`src/rtl/adder_sum_accum_if.sv`:
```
// Handshake bundle between the adder stage, the frame accumulator and its consumer.
// The master side drives samples and the output ready; the slave side is the accumulator.
interface adder_sum_accum_if #(
  parameter int unsigned OUT_W = 8
) ();
  logic                    in_valid;
  logic                    in_ready;
  logic signed [4:0]       in_sum;
  logic                    out_valid;
  logic                    out_ready;
  logic signed [OUT_W-1:0] out_acc;
  logic                    out_sat;

  modport master (
    output in_valid,
    output in_sum,
    output out_ready,
    input  in_ready,
    input  out_valid,
    input  out_acc,
    input  out_sat
  );

  modport slave (
    input  in_valid,
    input  in_sum,
    input  out_ready,
    output in_ready,
    output out_valid,
    output out_acc,
    output out_sat
  );
endinterface

```
`src/rtl/adder_sum_accum.sv`:
```
// Accumulates frames of N_SAMPLES signed 5-bit sums into a saturating OUT_W-bit total and
// hands each frame total out on a valid/ready port with a sticky saturation flag.
module adder_sum_accum #(
  parameter int unsigned N_SAMPLES = 4,
  parameter int unsigned OUT_W     = 8
) (
  input logic               clk,
  input logic               rst_n,
  adder_sum_accum_if.slave  bus_io
);

  localparam int unsigned CntW    = $clog2(N_SAMPLES);
  localparam int          AccMaxI = int'((32'd1 << (OUT_W - 1)) - 32'd1);
  localparam int          AccMinI = -AccMaxI - 1;

  localparam logic signed [OUT_W:0] AccMax  = (OUT_W + 1)'(AccMaxI);
  localparam logic signed [OUT_W:0] AccMin  = (OUT_W + 1)'(AccMinI);
  localparam logic [CntW-1:0]       LastCnt = CntW'(N_SAMPLES - 1);

  typedef enum logic {StAccum, StHold} state_e;

  state_e                  state_q, state_d;
  logic signed [OUT_W-1:0] acc_q, acc_d;
  logic signed [OUT_W-1:0] out_acc_q, out_acc_d;
  logic [CntW-1:0]         cnt_q, cnt_d;
  logic                    sat_q, sat_d;
  logic                    out_sat_q, out_sat_d;

  logic signed [OUT_W:0]   in_ext;
  logic signed [OUT_W:0]   sum_ext;
  logic signed [OUT_W-1:0] acc_clamp;
  logic                    clamped;

  // One extra bit of headroom means the raw sum can never wrap before clamping.
  always_comb begin
    in_ext    = $signed({{(OUT_W - 4){bus_io.in_sum[4]}}, bus_io.in_sum});
    sum_ext   = $signed({acc_q[OUT_W-1], acc_q}) + in_ext;
    acc_clamp = sum_ext[OUT_W-1:0];
    clamped   = 1'b0;
    if (sum_ext > AccMax) begin
      acc_clamp = AccMax[OUT_W-1:0];
      clamped   = 1'b1;
    end else if (sum_ext < AccMin) begin
      acc_clamp = AccMin[OUT_W-1:0];
      clamped   = 1'b1;
    end
  end

  always_comb begin
    state_d   = state_q;
    acc_d     = acc_q;
    cnt_d     = cnt_q;
    sat_d     = sat_q;
    out_acc_d = out_acc_q;
    out_sat_d = out_sat_q;
    unique case (state_q)
      StAccum: begin
        if (bus_io.in_valid) begin
          acc_d = acc_clamp;
          sat_d = sat_q | clamped;
          if (cnt_q == LastCnt) begin
            state_d   = StHold;
            out_acc_d = acc_clamp;
            out_sat_d = sat_q | clamped;
          end else begin
            cnt_d = cnt_q + CntW'(1);
          end
        end
      end
      StHold: begin
        // Inputs are ignored here; in_ready is low so upstream keeps its sample.
        if (bus_io.out_ready) begin
          state_d = StAccum;
          acc_d   = '0;
          cnt_d   = '0;
          sat_d   = 1'b0;
        end
      end
    endcase
  end

  always_ff @(posedge clk or negedge rst_n) begin
    if (!rst_n) begin
      state_q   <= StAccum;
      acc_q     <= '0;
      cnt_q     <= '0;
      sat_q     <= 1'b0;
      out_acc_q <= '0;
      out_sat_q <= 1'b0;
    end else begin
      state_q   <= state_d;
      acc_q     <= acc_d;
      cnt_q     <= cnt_d;
      sat_q     <= sat_d;
      out_acc_q <= out_acc_d;
      out_sat_q <= out_sat_d;
    end
  end

  assign bus_io.in_ready  = (state_q == StAccum);
  assign bus_io.out_valid = (state_q == StHold);
  assign bus_io.out_acc   = out_acc_q;
  assign bus_io.out_sat   = out_sat_q;

endmodule

```
`src/flat_wrapper.sv`:
```
// flat-port wrapper written by rule: the top's interface ports become plain ports
module adder_sum_accum_flat 
#(
  parameter int unsigned N_SAMPLES = 4,
  parameter int unsigned OUT_W     = 8
)
  (clk, rst_n, bus_io_in_valid, bus_io_in_sum, bus_io_out_ready, bus_io_in_ready, bus_io_out_valid, bus_io_out_acc, bus_io_out_sat);
  adder_sum_accum_if #(.OUT_W(OUT_W)) bus_io_i ();
  input logic clk;
  input logic rst_n;
  input wire logic [$bits(bus_io_i.in_valid)-1:0] bus_io_in_valid;
  input wire logic [$bits(bus_io_i.in_sum)-1:0] bus_io_in_sum;
  input wire logic [$bits(bus_io_i.out_ready)-1:0] bus_io_out_ready;
  output wire logic [$bits(bus_io_i.in_ready)-1:0] bus_io_in_ready;
  output wire logic [$bits(bus_io_i.out_valid)-1:0] bus_io_out_valid;
  output wire logic [$bits(bus_io_i.out_acc)-1:0] bus_io_out_acc;
  output wire logic [$bits(bus_io_i.out_sat)-1:0] bus_io_out_sat;
  assign bus_io_i.in_valid = bus_io_in_valid;
  assign bus_io_i.in_sum = bus_io_in_sum;
  assign bus_io_i.out_ready = bus_io_out_ready;
  assign bus_io_in_ready = bus_io_i.in_ready;
  assign bus_io_out_valid = bus_io_i.out_valid;
  assign bus_io_out_acc = bus_io_i.out_acc;
  assign bus_io_out_sat = bus_io_i.out_sat;
  adder_sum_accum #(.N_SAMPLES(N_SAMPLES), .OUT_W(OUT_W)) u_core (.clk(clk), .rst_n(rst_n), .bus_io(bus_io_i));
endmodule
```
`config.mk`:
```
export PLATFORM = asap7
export DESIGN_NAME = adder_sum_accum_flat
export DESIGN_NICKNAME = d
export VERILOG_FILES = /design/src/rtl/adder_sum_accum_if.sv /design/src/rtl/adder_sum_accum.sv /design/src/flat_wrapper.sv
export SDC_FILE = /design/constraint.sdc
export NUM_CORES = 1
export LEC_CHECK = 0
export BUFFER_PORTS_ARGS = -buffer_cell BUFx4_ASAP7_75t_R
export CORE_MARGIN = 0.5
export CORE_UTILIZATION = 50
export CORNER = TC
export CTS_BUF_LIST = BUFx4_ASAP7_75t_R
export CTS_CLUSTER_SIZE = 25
export DETAILED_ROUTE_END_ITERATION = 7
export PLACE_DENSITY_LB_ADDON = 0.25
export SETUP_SLACK_MARGIN = 2.0
export SYNTH_ARGS = -nofsm -noshare
export SYNTH_HDL_FRONTEND = slang
export SYNTH_SLANG_ARGS = --single-unit
```
`constraint.sdc`:
```
# times in ps, capacitances in fF
create_clock -name clk -period 900 [get_ports clk]
set_clock_uncertainty 5 [all_clocks]
set_input_delay 0 -clock clk [delete_from_list [all_inputs] [get_ports clk]]
set_output_delay 0 -clock clk [all_outputs]
set_load 10 [all_outputs]
```
Word-level counts from Yosys, hierarchy flattened
Index checks and enable logic that the tools add are counted.

cells by class
  add/sub/neg operators = 2
  $mul = 0
  divide/modulo/power cells = 0
  order comparisons = 2
  equality and inequality tests = 4
  shift-type cells = 0
  mux-type cells = 18
  bitwise gates (word level) = 2
  reductions and logical operators = 3

operator list
  cell                 number
  $mux 8               4
  $pmux 8 s2           1
  $add 8x5->9          1
  $gt 9x8->1 const B   1
  $lt 9x8->1 const B   1
  $mux 1               7
  $mux 2               3
  $ne 2x2->1 const B   3
  $reduce_and 3->1     2
  $pmux 1 s2           2
  $pmux 2 s2           1
  $add 2x1->2 const B  1
  $eq 2x2->1 const B   1
  $reduce_and 2->1     1
  $not 1->1            1
  $or 1x1->1           1

storage, ports and cells
  flip-flop bits (word level) = 21
  bits in latches = 0
  memory bits (writable) = 0
  bits in read-only memories = 0
  input bits = 9
  memories = 0

Logic depth before layout (Yosys ltp)
  depth after elaboration = 7
  gate-level depth with buffers = 10

Worst setup path before layout
No wires, ideal clock.

  path kind = reg2reg
  from = register u_core.acc_q[2]
  to = register u_core.acc_q[0]
  library setup time = 8.7 ps
  arrival = 418.9 ps
  slack = 467.4 ps
  stages on the path, launching flop included = 9
  path buffers = 0
  cells stage by stage = DFFASRHQNx1 > OA222x2 > OR3x2 > OR2x4 > AO32x1 > FAx1 > AND4x1 > AO21x1 > OR3x2

between the ends
  longest elaborated chain between the ends = 6

ends and longest elaborated chain
  item                      RTL line               source
  start: declaration        adder_sum_accum.sv:23  logic signed [OUT_W-1:0] acc_q, acc_d;
  start signal: assignment  adder_sum_accum.sv:85  acc_q <= '0;
  start signal: assignment  adder_sum_accum.sv:92  acc_q <= acc_d;
  $add 8x5->9 (*)           adder_sum_accum.sv:37  sum_ext = $signed({acc_q[OUT_W-1], acc_q}) + in_ext;
  $lt 9x8->1                adder_sum_accum.sv:43  end else if (sum_ext < AccMin) begin
  $mux 8                    adder_sum_accum.sv:43
  $mux 8 (*)                adder_sum_accum.sv:40  if (sum_ext > AccMax) begin
  $mux 8 (*)                adder_sum_accum.sv:58  if (bus_io.in_valid) begin
  $pmux 8 s2 (*)            adder_sum_accum.sv:56  unique case (state_q)

Every way passes the cells marked *; elsewhere a longest branch is shown, timed or not. The select of a mux whose other input is x is not followed.
A chain may end at the register's enable or synchronous reset.

Worst setup path after layout
Ends and elaborated chain as after synthesis.

==> impl_results.md <==
- Outcome: complete, no violations
- Top delay family on crit path: simple AND/OR/NAND/NOR gates
- Switching share of power: ~46%
- Via count: ~1,400
- Crit-path max cell delay: around 110 ps
- Largest net degree at the start of global routing: 22
- Fin crit share: approximately half
- Area Growth Syn to Fin: 25.5%
- DP HPWL: 255 µm
- Remaining antenna violation count after routing: 0
- Hold Crit Class: in -> async
- PostCTS Resize Cnt: 0
- CP Max Fanout: 6
- Chip width: 7.22 µm
- Final setup violation count: 0
- IO Count: 20
- Synth unique cells: 33
- Slew Limit Fails: 0
- First-pass GRT wire length: between 500 and 600 µm
- Max VDD drop: approximately 2100 µV
- Yosys warns: 1
- Drt wl/cell: roughly 1.5 µm
- Die Height: between 7 and 8 µm
- MaxCap Viol Count: 0
- CTS sink count: 21
- Worst reg2reg path startpoint: u_core.acc_q[2]$_DFFE_PN0P_
- Die area: roughly 52 µm²
- Worst-skew pair later-pin latency: between 50 and 60 ps
- Reg power frac: between 20% and 30%
- Buf/Inv on CP: 0
- Critical Path Start Type: flop
- Combinational power share: 63.1%
- Fin. Hold Viols: 0
- Clk pwr share: 7.5%
- H-tree levels: 1
- Vias per inst: between 6 and 7
- R2R depth: 8
- Count of state elements after synthesis: 21
- GRT overflow: 0
- Cts bufs inserted: 3
- Synth Instances: between 100 and 150
- Drt initial violations: 43
- Register area share after synthesis: 41.1%
- WP data required: 944 ps
- WL final: about 330 µm
- Worst slew pin tran: ~140 ps
- R2r endpoint: u_core.acc_q[0]$_DFFE_PN0P_
- I/O Buffers: 19
- Internal: roughly 0.00012 W
- Cell row count: 22
- Clk root buf: BUFx4
- Pwr/cell area: about 9000 nW/µm²
- Layout cell share with drive strength beyond 1: 37.2%
- Max-slew headroom: between 50% and 60%
- Flop2flop setup slack: around 440 ps
- Tot GR Track Use: 8.90%
- Max Root-Sink Buffers: 2
- Post-Syn Area: between 15 and 20 µm²
- Initial core utilization: a little over half
- Fmax: 2.15 GHz
- Placed insts: approximately 210
- Worst setup EP type: flop
- Lkg Pwr: about 16 nW
- # DRC: 0
- Clk pin slew, worst setup/hold paths: 23 ps
- Core box area: ~37 µm²
- Slowest CP cell: FAx1
- Crit path cell chain: OA222x2 > OR3x2 > OR2x4 > AO32x1 > FAx1 > AND4x1 > AO21x1 > OR3x2
- Final GP Congestion: 0.478
- Psw: between 0.0001 and 0.00015 W
- RSZ-0062 raised after global routing: no
- Final nets: 192
- Ant diodes: 0
- CTS tree: built
- Number of non-filler instances in the completed layout: around 220
- Worst setup path category: reg -> reg
- Critical path's most frequent cell: OR3x2
- TritonRoute pass-1 iters: 3
- Syn Area/Cell: ~0.15 µm²
- Final min period: 464 ps
- Vias in the first global route: between 1,000 and 1,500
- Setup_tns: 0 ps
- Crit path arrival time: approximately 510 ps
-- kinds of logic after synthesis --
family | share of synthesized area, %
adders and majority gates | 4.14
and+or+nand+nor | 14.7
buffers and inverters | 7.23
other | 0.226
xor gates and xnor gates | 8.29
AOI/OAI and AO/OA | 24.3
DFF | 41.1
-- placed cells by master (no fill, tap or decap), drive strengths merged, types with 5 or more instances in the layout --
cell       netlist  routed
NAND2            9       9
BUF              3      32
AO21             5       5
INV             26      26
XNOR2            8       8
AOI22            5       5
TIEHI            1      21
DFFASRHQN       21      21
AND3             5       5
-- layout make-up --
class | instances | area [µm²]
fillers | 184 | 12.3
multi-input cells | 80 | 9.94
flip-flops and latches | 21 | 7.96
repair buffers | 28 | 2.60
well taps | 44 | 1.28
inverters | 26 | 1.17
tie cells | 21 | 0.919
clock buffers | 4 | 0.408
-- cell usage after synthesis, drive strengths merged --
cell type | count | area, µm²
BUF | 3 | 0.233
XOR2 | 2 | 0.321
MAJ | 3 | 0.394
AND5 | 2 | 0.233
AOI21 | 4 | 0.467
OA211 | 4 | 0.467
AO21 | 5 | 0.437
OR2 | 3 | 0.292
AO32 | 2 | 0.233
INV | 26 | 1.17
OA21 | 2 | 0.204
FA | 2 | 0.408
TIEHI | 1 | 0.0437
NOR2 | 2 | 0.175
DFFASRHQN | 21 | 7.96
NAND2 | 9 | 0.787
OR3 | 3 | 0.292
AND4 | 2 | 0.219
OAI22 | 2 | 0.292
XNOR2 | 8 | 1.28
OA222 | 1 | 0.175
AND2 | 4 | 0.408
AND3 | 5 | 0.437
AO221 | 4 | 0.642
AOI221 | 4 | 0.816
OAI21 | 2 | 0.233
AOI22 | 5 | 0.729
-- power groups by stage --
stage / combinational, W / clock [W] / sequential [W]
3_5_place_dp: 0.000136 / 0 / 0.0000650
2_1_floorplan: 0.000115 / 0 / 0.0000635
6_report: 0.000137 / 0.0000163 / 0.0000641
5_1_grt: 0.000143 / 0.0000173 / 0.0000652
3_3_place_gp: 0.000135 / 0 / 0.0000646
4_1_cts: 0.000137 / 0.0000164 / 0.0000642
-- state kept, by name, indices dropped and copies added, names as in the netlist --
signal	flops
u_core.bus_io.out_valid	1
u_core.cnt_q	2
u_core.bus_io.out_sat	1
u_core.sat_q	1
u_core.acc_q	8
u_core.bus_io.out_acc	8
-- worst min-delay path: cells and delay by family --
kind	cells	cell delay [ps]
buffers and inverters	4	96
-- worst max-delay path by stage --
stage,start,end,slack (ps),cells past startpoint
finish,u_core.acc_q[2]$_DFFE_PN0P_,u_core.acc_q[0]$_DFFE_PN0P_,436,8
detailed placement,u_core.acc_q[2]$_DFFE_PN0P_,u_core.acc_q[0]$_DFFE_PN0P_,438,8
global route,u_core.acc_q[2]$_DFFE_PN0P_,u_core.acc_q[0]$_DFFE_PN0P_,420,8
floorplan,u_core.acc_q[2]$_DFFE_PN0P_,u_core.acc_q[0]$_DFFE_PN0P_,467,8
CTS,u_core.acc_q[2]$_DFFE_PN0P_,u_core.acc_q[0]$_DFFE_PN0P_,437,8
global placement,u_core.acc_q[2]$_DFFE_PN0P_,u_core.acc_q[0]$_DFFE_PN0P_,447,8
-- layer usage --
layer  part of all wire (%)  routed length [µm]  global-route usage [%]
M2                       38                 126                    20.5
M7                        0                   0                       0
M3                       51                 170                    18.3
M6                        0                   0                       0
M5                      3.3                  11                    2.90
M4                      7.5                  25                    1.74
-- stage by stage --
step / instance area [µm²] / setup slack, ps / hold WS (ps) / util (%) / power (W)
after floorplan: 20.2 / 467 / -26.2 / - / 0.000179
after global placement: 23.2 / 447 / 5.64 / 63.5 / 0.000200
after detailed placement: 23.2 / 438 / 5.69 / 63.5 / 0.000201
after CTS: 24.3 / 437 / 5.04 / 66.4 / 0.000218
after global routing: 24.3 / 420 / 4.84 / 66.4 / 0.000225
final: 24.3 / 436 / 3.31 / 66.4 / 0.000218
-- what timing repair did --
action,in CTS,in global routing
setup buffers,0,0
hold buffers,9,0
endpoints found under the hold margin,31,0
(Power assumes the default switching activity.)
